`config.mk`:
```
export PLATFORM = asap7
export DESIGN_NAME = washer_panel
export DESIGN_NICKNAME = d
export VERILOG_FILES = /design/src/rtl/washer_panel.sv
export SDC_FILE = /design/constraint.sdc
export NUM_CORES = 1
export LEC_CHECK = 0
export ABC_AREA = 1
export BUFFER_PORTS_ARGS = -buffer_cell BUFx2_ASAP7_75t_R
export CAP_MARGIN = 20
export CORE_MARGIN = 1
export CORE_UTILIZATION = 60
export CORNER = WC
export DETAILED_ROUTE_END_ITERATION = 8
export PLACE_DENSITY = 0.81
export SKIP_LAST_GASP = 1
export SLEW_MARGIN = 20
export SYNTH_ARGS = -nofsm -noshare
export SYNTH_HDL_FRONTEND = slang
export SYNTH_SLANG_ARGS = --single-unit
```
`constraint.sdc`:
```
# times in ps, capacitances in fF
create_clock -name clk -period 490 [get_ports clk]
set_input_delay 98 -clock clk [delete_from_list [all_inputs] [get_ports clk]]
set_output_delay 98 -clock clk [all_outputs]
set_load 1 [all_outputs]
```
`src/rtl/washer_panel.sv`:
```
// Washer front panel: synchronises and debounces three active-low keys and runs the IDLE/RUN/HALT panel FSM.
// Optional key-acknowledge buzzer is built only when WASHER_PANEL_BEEP_EN is defined; otherwise beep is tied low.
module washer_panel #(
    parameter int DEB_CYC  = 20,
    parameter int BEEP_CYC = 8
) (
    input  logic       clk,
    input  logic       rst,
    input  logic       key_select,
    input  logic       key_start,
    input  logic       key_estop,
    input  logic       done,
    output logic       select,
    output logic [1:0] mode,
    output logic       start,
    output logic       emergency,
    output logic       busy,
    output logic       beep
);

    localparam int CW = (DEB_CYC > 1) ? $clog2(DEB_CYC + 1) : 1;

    typedef enum logic [1:0] {S_IDLE, S_RUN, S_HALT} state_t;

    logic [2:0] w_raw;
    logic [2:0] w_fall;
    logic       w_estop_lvl;
    logic       r_settled;

    assign w_raw = {key_estop, key_start, key_select};

    // Marks that the synchroniser has sampled the real key level at least once since reset.
    always_ff @(posedge clk or negedge rst) begin
        if (!rst) r_settled <= 1'b0;
        else      r_settled <= 1'b1;
    end

    genvar gi;
    generate
        for (gi = 0; gi < 3; gi++) begin : g_key
            logic          r_sync1;
            logic          r_sync2;
            logic          r_deb;
            logic          r_arm;
            logic [CW-1:0] r_cnt;

            // A key held through reset release stays unarmed until it has been seen released.
            always_ff @(posedge clk or negedge rst) begin
                if (!rst) begin
                    r_sync1 <= 1'b1;
                    r_sync2 <= 1'b1;
                    r_deb   <= 1'b1;
                    r_arm   <= 1'b0;
                    r_cnt   <= '0;
                end else begin
                    r_sync1 <= w_raw[gi];
                    r_sync2 <= r_sync1;
                    if (r_settled && r_sync1)
                        r_arm <= 1'b1;
                    if (r_sync2 == r_deb) begin
                        r_cnt <= '0;
                    end else if (r_cnt == CW'(DEB_CYC - 1)) begin
                        r_deb <= r_sync2;
                        r_cnt <= '0;
                    end else begin
                        r_cnt <= r_cnt + CW'(1);
                    end
                end
            end

            assign w_fall[gi] = r_arm && r_deb && !r_sync2 && (r_cnt == CW'(DEB_CYC - 1));

            if (gi == 2) begin : g_estop_lvl
                assign w_estop_lvl = r_deb;
            end
        end
    endgenerate

    state_t     r_state;
    state_t     w_state_next;
    logic [1:0] r_mode;
    logic [1:0] w_mode_next;
    logic       r_select;
    logic       w_select_next;
    logic       r_start;
    logic       r_emergency;
    logic       r_busy;

    logic w_done_act;
    logic w_go_halt;
    logic w_go_run;
    logic w_resume;
    logic w_step;

    // Priority estop > done > start > select: a lower event is blocked by any higher one present.
    assign w_go_halt  = w_fall[2];
    assign w_done_act = !w_fall[2] && (r_state == S_RUN) && done;
    assign w_go_run   = !w_fall[2] && !w_done_act && w_fall[1] &&
                        (r_state == S_IDLE) && (r_mode != 2'd0);
    assign w_resume   = !w_fall[2] && !w_done_act && w_fall[1] &&
                        (r_state == S_HALT) && w_estop_lvl;
    assign w_step     = !w_fall[2] && !w_done_act && !w_fall[1] && w_fall[0] &&
                        (r_state == S_IDLE);

    always_ff @(posedge clk or negedge rst) begin
        if (!rst) begin
            r_state     <= S_IDLE;
            r_mode      <= 2'd0;
            r_select    <= 1'b1;
            r_start     <= 1'b0;
            r_emergency <= 1'b1;
            r_busy      <= 1'b0;
        end else begin
            r_state     <= w_state_next;
            r_mode      <= w_mode_next;
            r_select    <= w_select_next;
            r_start     <= (w_state_next == S_RUN);
            r_emergency <= (w_state_next != S_HALT);
            r_busy      <= (w_state_next != S_IDLE);
        end
    end

    always_comb begin
        w_state_next = r_state;
        if (w_go_halt)
            w_state_next = S_HALT;
        else if (w_done_act)
            w_state_next = S_IDLE;
        else if (w_go_run)
            w_state_next = S_RUN;
        else if (w_resume)
            w_state_next = S_IDLE;
    end

    always_comb begin
        w_mode_next   = r_mode;
        w_select_next = 1'b1;
        if (w_done_act) begin
            w_mode_next = 2'd0;
        end else if (w_step) begin
            w_mode_next   = r_mode + 2'd1;
            w_select_next = 1'b0;
        end
    end

    assign select    = r_select;
    assign mode      = r_mode;
    assign start     = r_start;
    assign emergency = r_emergency;
    assign busy      = r_busy;

`ifdef WASHER_PANEL_BEEP_EN
    localparam int BW = (BEEP_CYC > 1) ? $clog2(BEEP_CYC + 1) : 1;

    logic          w_act;
    logic          r_beep;
    logic [BW-1:0] r_beep_cnt;

    assign w_act = w_go_halt || w_go_run || w_resume || w_step;

    // Counter holds the cycles still to go after the current one; a new acting press reloads it.
    always_ff @(posedge clk or negedge rst) begin
        if (!rst) begin
            r_beep     <= 1'b0;
            r_beep_cnt <= '0;
        end else if (w_act) begin
            r_beep     <= 1'b1;
            r_beep_cnt <= BW'(BEEP_CYC - 1);
        end else if (r_beep_cnt != '0) begin
            r_beep     <= 1'b1;
            r_beep_cnt <= r_beep_cnt - BW'(1);
        end else begin
            r_beep     <= 1'b0;
        end
    end

    assign beep = r_beep;
`else
    assign beep = 1'b0;
`endif

endmodule

```
==> results of run 1 <==
## Yosys cell counts, drive strengths merged, types with 4 or more instances
cell        n  area (um^2)
AND2       11         1.02
AND3       12         1.06
AO21        5        0.437
DFFASRHQN  36         13.6
INV        37         1.65
NAND2      23         2.07
NAND3       5         1.06
NOR2       20         1.87
OAI21       5        0.583
OR3         4        0.350
XNOR2       4        0.642
## routing by layer
| metal | global-route usage, % | part of all wire [%] |
|---|---|---|
| M6 | 0 | 0 |
| M4 | 3.18 | 8.9 |
| M3 | 14.5 | 54 |
| M5 | 1.95 | 1.8 |
| M2 | 13.2 | 35 |
| M7 | 0 | 0 |
## through the flow
step	area [um^2]	util, %	hold slack [ps]	instances	worst slack (ps)
5_1_grt	30.7	72.6	5.74	280	79.8
3_3_place_gp	29.8	70.3	72.5	272	124
3_5_place_dp	29.8	70.3	73.1	272	110
4_1_cts	30.7	72.6	10.2	280	92.1
6_report	30.7	72.6	11.6	280	90.0
2_1_floorplan	27.6	-	55.2	213	134
## power by group
| part | internal (mW) | switching (mW) | total (mW) |
|---|---|---|---|
| Sequential | 0.0485 | 0.00206 | 0.0506 |
| Clock | 0.0268 | 0.0215 | 0.0484 |
| Combinational | 0.00295 | 0.00546 | 0.00860 |
## logic make-up (layout without fill, tap and decap cells)
logic type | count (synthesis) | count (layout) | share of synthesized area (%)
flops | 36 | 36 | 52.5
buf+inv | 38 | 57 | 6.62
compound gates | 16 | 16 | 6.45
other cells | 2 | 38 | 0.337
xor+xnor | 6 | 6 | 3.70
simple gates | 79 | 79 | 30.4
## registers in the layout (all words and copies together) (netlist names)
| register | cells |
|---|---|
| mode | 2 |
| g_key.r_cnt | 15 |
| start | 1 |
| busy | 1 |
| g_key.r_sync2 | 3 |
| r_settled | 1 |
| r_state | 2 |
| select | 1 |
| emergency | 1 |
| g_key.r_sync1 | 3 |
| g_key.r_deb | 3 |
| g_key.r_arm | 3 |
## worst paths after layout
check                                    endpoint  slack (ps)  cells past startpoint
worst min-delay path             g_key[1].r_sync1          12                      1
worst max register to register               busy          90                      7
worst max-delay path                         busy          90                      7
max in group asynchronous       g_key[1].r_cnt[2]         300                      2
min in group asynchronous       g_key[0].r_cnt[3]          48                      1
worst min register to register   g_key[0].r_sync2          63                      1
## worst max-delay path, cell delays in order (launching register included)
cell and delay [ps]:
DFFASRHQNx1 118, NOR2x1 36, AND2x2 45, NAND2x1 43, NOR2x1 48, NAND3x1 36
AOI21x1 20, NAND2x1 19
## final cells by class
type | instances | area, um^2 | area share [%]
Tap cell | 48 | 1.40 | 4.56
Multi-Input combinational cell | 101 | 10.5 | 34.3
Tie cell | 38 | 1.66 | 5.41
Inverter | 37 | 1.65 | 5.36
Clock buffer | 8 | 0.948 | 3.08
Sequential cell | 36 | 13.6 | 44.4
Timing Repair Buffer | 12 | 0.875 | 2.85
==> flow_summary_export.csv, run 1 <==
group,metric,value,unit
synth,ys_dominant_reg_cell,"DFFASRHQNx1",
synth,ys_ff_latch,36,
floorplan,coreArea,42.3,um^2
floorplan,chipWidth,8.58,um
setup_path,cp-start-kind,"register",
grt,grt_pass1_wl,645,um
placement,globalplace.congestion,0.521,
timing,hold_violations,0,
detailed_routing,wl_m4,34,um
detailed_routing,wl_m2,134,um
clock_tree,postCtsSetupBuffers,0,
clock_tree,postCtsHoldBufs,0,
clock_tree,cts.clk_slew.worst_paths,52,ps
status,status,"finished, final reports clean",
floorplan,die_h,8.58,um
worst_hold_path,hold_start,"key_start",
synth,synth_area,26.0,um^2
finish,final_common_cell,"TIEHIx1",
clock_tree,clockBufferDepth,2,
power,totalPowerFinal,0.108,mW
timing,setup_viol,0,
timing,finalCritPeriodShare,81.6,%
setup_path,worstReg2RegStart,"g_key[1].r_cnt[0]",
placement,port_buffers,11,
clock_tree,insertion_delay,78,ps
finish,fin_nets,237,
detailed_routing,via_per_inst,5.54,
detailed_routing,route.detailed.drc,0,
synth,syn_avg_cell_area,0.147,um^2
setup_path,path_max_fanout,5,
synth,synth_seq_area_share,52.5,%
setup_path,crit_type,"register to register",
synth,netlist_instances,177,
setup_path,endpoint_kind,"register",
setup_path,crit_start,"g_key[1].r_cnt[0]",
floorplan,ios,13,
finish,drive_gt1_share,20.7,%
run,maxCapViolations,0,
timing,max-slew-margin-rel,32.1,%
worst_hold_path,worst_hold_path_type,"input port to register",
setup_path,cp.required,533,ps
finish,fill_cells,219,
detailed_routing,vias,1550,
grt,first_global_vias,1507,
finish,area_growth,18.2,%
clock_tree,cts_tree,"built",
detailed_routing,first_pass_iters,2,
detailed_routing,routed-wl-m3,208,um
finish,final_cell_mix,"TIEHIx1 (37), DFFASRHQNx1 (36), INVx1 (35)",
synth,async_flop_share,100,%
floorplan,die_area,73.7,um^2
clock_tree,cts.sinks,36,
placement,dp_hpwl,306,um
timing,max_freq,2.50,GHz
synth,ys_types,25,
detailed_routing,wl,384,um
setup_path,worstPathArrival,443,ps
clock_tree,h-tree-depth,2,
timing,tns,0,ps
timing,tightest_slew,217,ps
floorplan,initial_core_util,61.4,%
grt,grt_usage,6.76,%
floorplan,rows,24,
grt,overflow,0,
power,leakage,286,nW
timing,fin_skew,9.01,ps
timing,min_period,400,ps
clock_tree,cts_buffers,5,
clock_tree,cts-resized-gates,0,
detailed_routing,first_iter_violations,18,
clock_tree,cts_root_buf,"BUFx2",
power,power_density,3500,nW/um^2
timing,drv_slew,0,
finish,antenna_cells,0,
timing,rsz0062_at_grt,"false",
detailed_routing,ant_nets,0,
detailed_routing,wl_per_cell,1.37,um
synth,yosysWarningCount,1,
grt,grt_max_degree,30,
power,ir_drop,0.00120,V
(Power assumes the default switching activity.)
==> run 2, diff against run 1 <==
--- a/config.mk
+++ b/config.mk
@@ -5,14 +5,14 @@
 export SDC_FILE = /design/constraint.sdc
 export NUM_CORES = 1
 export LEC_CHECK = 0
-export ABC_AREA = 1
+export ABC_AREA = 0
 export BUFFER_PORTS_ARGS = -buffer_cell BUFx2_ASAP7_75t_R
 export CAP_MARGIN = 20
 export CORE_MARGIN = 1
-export CORE_UTILIZATION = 60
+export CORE_UTILIZATION = 59
 export CORNER = WC
 export DETAILED_ROUTE_END_ITERATION = 8
-export PLACE_DENSITY = 0.81
+export PLACE_DENSITY = 0.8
 export SKIP_LAST_GASP = 1
 export SLEW_MARGIN = 20
 export SYNTH_ARGS = -nofsm -noshare
==> constraint.sdc (replaced) <==
# times in ps, capacitances in fF
create_clock -name clk -period 400 [get_ports clk]
set_input_delay 80 -clock clk [delete_from_list [all_inputs] [get_ports clk]]
set_output_delay 80 -clock clk [all_outputs]
set_load 1 [all_outputs]
==> run 2 against run 1 <==
Against the previous run:
- the flow now finishes with violations (setup timing)
- combinational power increased by 78%
- cell count decreased by 2.9%
- hold slack better by 7.9 ps
- synthesized area fell by 6.5%
- clock skew shrank 0.076 ps
- sequential power rose by 19%
- highest routed layer unchanged
==> flow_summary_export.csv, run 2 <==
group,metric,value,unit
status,status,"finished, violations left",
status,failed_checks,"setup timing",
synth,ys_top_cells_by_area,"DFFASRHQNx1 (56%), AND2x2 (5.4%), INVx1 (4.7%)",
detailed_routing,first_iter_violations,22,
synth,yosysWarningCount,1,
floorplan,rows,23,
finish,largest_reg_flops,15,
detailed_routing,ant_nets,0,
floorplan,initial_core_util,61.5,%
synth,yosys.area.top_type,"DFFASRHQNx1",
floorplan,coreArea,39.6,um^2
clock_tree,h-tree-depth,2,
detailed_routing,first_pass_iters,2,
timing,drv_slew,0,
placement,dp_hpwl,272,um
synth,ys_ff_latch,36,
finish,area_growth,24.3,%
finish,largest_register,"g_key.r_cnt",
power,power_density,4450,nW/um^2
synth,async_flop_share,100,%
finish,drive_gt1_share,36.3,%
synth,yosys-top-cells-count,"DFFASRHQNx1 (36), INVx1 (26), AND2x2 (15), NAND2x1 (10), AO21x1 (7)",
power,ir_drop,0.00226,V
synth,synth_area,24.3,um^2
timing,finalCritPeriodShare,100,%
setup_path,cp-start-kind,"register",
setup_path,crit_type,"register to register",
detailed_routing,via_per_inst,5.45,
detailed_routing,wl,345,um
timing,min_period,401,ps
timing,fin_skew,8.94,ps
clock_tree,clockBufferDepth,2,
timing,rsz0062_at_grt,"true",
setup_path,cp.required,475,ps
power,intPower,0.0984,mW
synth,ys_dominant_reg_cell,"DFFASRHQNx1",
grt,grt_max_degree,30,
grt,grt_pass1_wl,588,um
power,power_frac_comb,11.4,%
grt,grt_usage,6.71,%
detailed_routing,vias,1483,
power,totalPowerFinal,0.134,mW
detailed_routing,route.detailed.drc,0,
clock_tree,cts-resized-gates,0,
detailed_routing,wl_per_cell,1.27,um
timing,tightest_slew,214,ps
placement,port_buffers,11,
grt,overflow,0,
synth,synth.most_common_cell,"DFFASRHQNx1",
synth,netlist_instances,152,
setup_path,worstPathArrival,476,ps
detailed_routing,wl_m2,120,um
power,p_sw,0.0358,mW
finish,antenna_cells,0,
power,pwr-share-clk,43.7,%
clock_tree,insertion_delay,78,ps
finish,final_cell_mix,"BUFx2 (38), TIEHIx1 (37), DFFASRHQNx1 (36)",
power,pwr-share-seq,44.9,%
clock_tree,cts.clk_slew.worst_paths,51,ps
clock_tree,cts_root_buf,"BUFx2",
timing,max_freq,2.49,GHz
synth,syn_avg_cell_area,0.160,um^2
setup_path,path_max_fanout,5,
synth,synth.top_cell.area_share,56.1,%
power,swShare,26.6,%
synth,ys_types,30,
timing,finalWorstSetupSlack,-0.892,ps
clock_tree,cts_tree,"built",
floorplan,ios,13,
worst_hold_path,worst_hold_path_type,"input port to register",
detailed_routing,routed-wl-m3,191,um
floorplan,die_h,8.42,um
finish,fin_nets,231,
floorplan,chipWidth,8.42,um
detailed_routing,wl_m4,24,um
synth,synth_seq_area_share,56.1,%
power,leakage,309,nW
timing,tns,-0.892,ps
clock_tree,cts_buffers,5,
floorplan,die_area,70.9,um^2
timing,max-slew-margin-rel,33.2,%
finish,final_common_cell,"BUFx2",
placement,globalplace.congestion,0.523,
run,maxCapViolations,0,
grt,first_global_vias,1425,
clock_tree,cts.sinks,36,
finish,fill_cells,197,
timing,hold_violations,0,
setup_path,endpoint_kind,"register",
timing,setup_viol,1,
## run 2: timing repair
| item | in CTS | in global routing |
|---|---|---|
| hold endpoints to repair | 3 | 0 |
| hold buffers | 3 | 0 |
| endpoints found under the setup margin | 1 | 3 |
| pin swaps | 1 | 1 |
| setup buffers | 2 | 1 |
## run 2: through the flow
| stage | setup slack, ps | instance area [um^2] | std cells | utilization [%] | hold slack (ps) |
|---|---|---|---|---|---|
| after floorplan | -29.6 | 25.9 | 188 | - | 37.2 |
| after global placement | 9.77 | 28.8 | 258 | 72.9 | 80.1 |
| after detailed placement | 3.69 | 28.8 | 258 | 72.9 | 82.1 |
| after CTS | -3.24 | 30.2 | 271 | 76.2 | 17.5 |
| after global routing | -9.53 | 30.2 | 272 | 76.4 | 11.2 |
| final | -0.892 | 30.2 | 272 | 76.4 | 19.5 |
## run 2: logic make-up after synthesis
kind of cell    Yosys count  share of synthesized area [%]
xor+xnor                 10                           6.59
buf+inv                  29                           6.18
flops                    36                           56.1
other cells               2                          0.360
simple gates             52                           20.6
compound gates           23                           10.1
## run 2: power by group through the flow
| stage | clock network (mW) | registers [mW] | logic, mW |
|---|---|---|---|
| floorplan | 0 | 0.0626 | 0.00930 |
| global placement | 0 | 0.0621 | 0.0140 |
| detailed placement | 0 | 0.0622 | 0.0143 |
| CTS | 0.0593 | 0.0604 | 0.0150 |
| global route | 0.0616 | 0.0605 | 0.0163 |
| finish | 0.0588 | 0.0604 | 0.0153 |
## run 2: cell type report
class | count | area (um^2) | share of cell area, %
Clock buffer | 8 | 0.948 | 3.14
Inverter | 26 | 1.14 | 3.76
Multi-Input combinational cell | 85 | 9.08 | 30.1
Sequential cell | 36 | 13.6 | 45.2
Tap cell | 46 | 1.34 | 4.44
Tie cell | 38 | 1.66 | 5.50
Timing Repair Buffer | 33 | 2.41 | 7.96
## run 2: per-layer routing
layer  vias to the layer above  global-route usage (%)  share of wire [%]
M7                           -                       0                  0
M6                           0                       0                  0
M5                           0                    2.14                2.3
M4                           8                    3.06                7.0
M3                          64                    15.0                 55
M2                         823                    12.6                 35
M1                         588                       -                  -
## run 2: final timing paths
| check | depth (start not counted) | endpoint | from | slack, ps |
|---|---|---|---|---|
| setup / recovery | 5 | busy | g_key[2].r_cnt[1] | -0.9 |
| hold / removal | 2 | g_key[2].r_sync1 | key_estop | 19 |
| setup reg to reg | 5 | busy | g_key[2].r_cnt[1] | -0.9 |
| hold reg to reg | 1 | g_key[0].r_arm | g_key[0].r_sync1 | 70 |
| max in group asynchronous | 2 | g_key[0].r_cnt[0] | rst | 228 |
| min in group asynchronous | 1 | busy | rst | 31 |
## run 2: worst max-delay path, stage by stage, from the launching register on
cell and delay (ps):
DFFASRHQNx1 106, OR2x6 48, OR5x1 88, OA211x2 68
AO21x1 45, OR2x6 42
==> run 3, diff against run 2 <==
--- a/config.mk
+++ b/config.mk
@@ -12,7 +12,7 @@
 export CORE_UTILIZATION = 59
 export CORNER = WC
 export DETAILED_ROUTE_END_ITERATION = 8
-export PLACE_DENSITY = 0.8
+export PLACE_DENSITY = 0.82
 export SKIP_LAST_GASP = 1
 export SLEW_MARGIN = 20
 export SYNTH_ARGS = -nofsm -noshare
==> run 3 against run 2 <==
Against the previous run:
- the flow now finishes without violations
- highest routed layer unchanged
- combinational power barely moved
- global-route usage rose by 0.55 points
- maximum frequency rose by 1.6%
- largest power group unchanged
- total power rose by 0.21%
- clock-buffer cell count did not move
- die area did not move
- non-clock buffer count rose by 1
- register-to-register slack improved by 6 ps
- sequential power barely moved
- final area rose by 0.29%
- critical path type unchanged
==> flow_summary_export.csv, run 3 (synthesis gave the netlist of run 2 again) <==
group,metric,value,unit
grt,grt_busiest_layer,"M3",
clock_tree,cts_root_buf,"BUFx2",
placement,port_buffers,11,
finish,largest_reg_flops,15,
grt,first_global_vias,1457,
finish,fill_cells,176,
grt,grtUsagem3,16.4,%
floorplan,ios,13,
finish,drive_gt1_share,36.6,%
timing,finalCritPeriodShare,98.6,%
clock_tree,h-tree-depth,2,
timing,max_freq,2.53,GHz
floorplan,initial_core_util,61.5,%
setup_path,crit_type,"register to register",
run,maxCapViolations,0,
detailed_routing,vias,1517,
setup_path,cp.required,474,ps
power,ir_drop,0.00190,V
grt,grt_max_degree,30,
detailed_routing,wl,370,um
grt,m2_usage,13.5,%
placement,globalplace.congestion,0.492,
timing,min_period,395,ps
finish,seqCellArea,13.6,um^2
placement,dp_hpwl,277,um
setup_path,cp-start-kind,"register",
finish,final_cell_mix,"BUFx2 (38), TIEHIx1 (37), DFFASRHQNx1 (36)",
floorplan,die_area,70.9,um^2
finish,largest_register,"g_key.r_cnt",
setup_path,path_max_fanout,4,
floorplan,rows,23,
detailed_routing,wl_per_cell,1.36,um
power,totalPowerFinal,0.135,mW
clock_tree,cts.sinks,36,
timing,rsz0062_at_grt,"false",
grt,grt_pass1_wl,623,um
grt,grt_usage,7.26,%
power,power_density,4450,nW/um^2
timing,setup_viol,0,
setup_path,critical_path.max_stage_delay,107,ps
setup_path,endpoint_kind,"register",
placement,place_area,28.8,um^2
setup_path,cp_common_cell,"OR2x6",
finish,antenna_cells,0,
worst_hold_path,worst_hold_path_type,"input port to register",
detailed_routing,first_iter_violations,29,
status,status,"finished, final reports clean",
finish,final_common_cell,"BUFx2",
timing,drv_slew,0,
timing,tightest_slew,216,ps
grt,use_m4,2.64,%
clock_tree,cts_tree,"built",
clock_tree,clockBufferDepth,2,
detailed_routing,ant_nets,0,
finish,multi_input_area,9.08,um^2
detailed_routing,first_pass_iters,3,
timing,max-slew-margin-rel,32.5,%
floorplan,chipWidth,8.42,um
setup_path,crit_chain,"OR2x6, OR5x1, BUFx3, AND2x2, AO21x1, OR2x6",
floorplan,coreArea,39.6,um^2
finish,area_growth,24.6,%
clock_tree,cts_buffers,5,
detailed_routing,route.detailed.drc,0,
clock_tree,cts.clk_slew.worst_paths,52,ps
floorplan,die_h,8.42,um
setup_path,worstPathArrival,468,ps
power,leakage,313,nW
finish,fin_nets,232,
clock_tree,insertion_delay,78,ps
grt,overflow,0,
detailed_routing,via_per_inst,5.56,
finish,fin_area,30.3,um^2
timing,fin_skew,8.39,ps
timing,hold_violations,0,
setup_path,slowest_stage,"DFFASRHQNx1",
## run 3: cell types whose count changed in the layout (fill, tap and decap cells not counted), sizes merged
cell,delta
BUF,+1
## run 3: power breakdown
| part | leakage [nW] | internal, mW | switching (mW) |
|---|---|---|---|
| sequential | 78.6 | 0.0583 | 0.00206 |
| clock | 16.5 | 0.0329 | 0.0262 |
| combinational | 218 | 0.00706 | 0.00795 |
| total | 313 | 0.0982 | 0.0363 |
## run 3: what timing repair did
| action | in CTS | in global routing |
|---|---|---|
| hold endpoints to repair | 3 | 0 |
| gates resized for setup | 1 | 0 |
| setup endpoints to repair | 1 | 2 |
| pin swaps | 1 | 3 |
| hold buffers | 3 | 0 |
| setup buffers | 3 | 1 |
## run 3: worst max-delay path, delay by kind of cell, from the launching register on
family,cells,cell delay [ps]
buffers and inverters,1,40
DFF,1,107
and+or+nand+nor,4,204
AOI/OAI and AO/OA,1,40
## run 3: worst paths after layout
check	startpoint	to	slack, ps	depth (start not counted)
min	key_select	g_key[0].r_sync1	19	2
min in group asynchronous	rst	busy	30	1
max reg2reg	g_key[2].r_cnt[0]	busy	5	6
max in group asynchronous	rst	g_key[2].r_cnt[0]	232	2
min reg2reg	g_key[2].r_sync1	g_key[2].r_arm	72	1
max	g_key[2].r_cnt[0]	busy	5	6
## run 3: metal layers
metal	vias to the layer above	routed length (um)
M2	847	118
M4	13	31
M7	-	0
M6	0	0
M3	67	211
M5	0	9
M1	590	-
## run 3: stage by stage
step | utilization, % | hold slack [ps] | setup TNS [ps] | std cells | worst slack, ps
floorplan | - | 37.2 | -45.9 | 188 | -29.6
global placement | 72.9 | 79.9 | 0 | 258 | 8.34
detailed placement | 72.9 | 82.8 | -0.0114 | 258 | -0.0114
CTS | 76.4 | 18.0 | 0 | 272 | 0.659
global route | 76.6 | 13.3 | 0 | 273 | 0.816
finish | 76.6 | 19.0 | 0 | 273 | 5.46
## run 3: area by class of cell
type                    instances  area share (%)
clock buffers                   8            3.13
inverters                      26            3.75
multi-input cells              85            30.0
flip-flops and latches         36            45.0
well taps                      46            4.43
tie cells                      38            5.48
repair buffers                 34            8.23
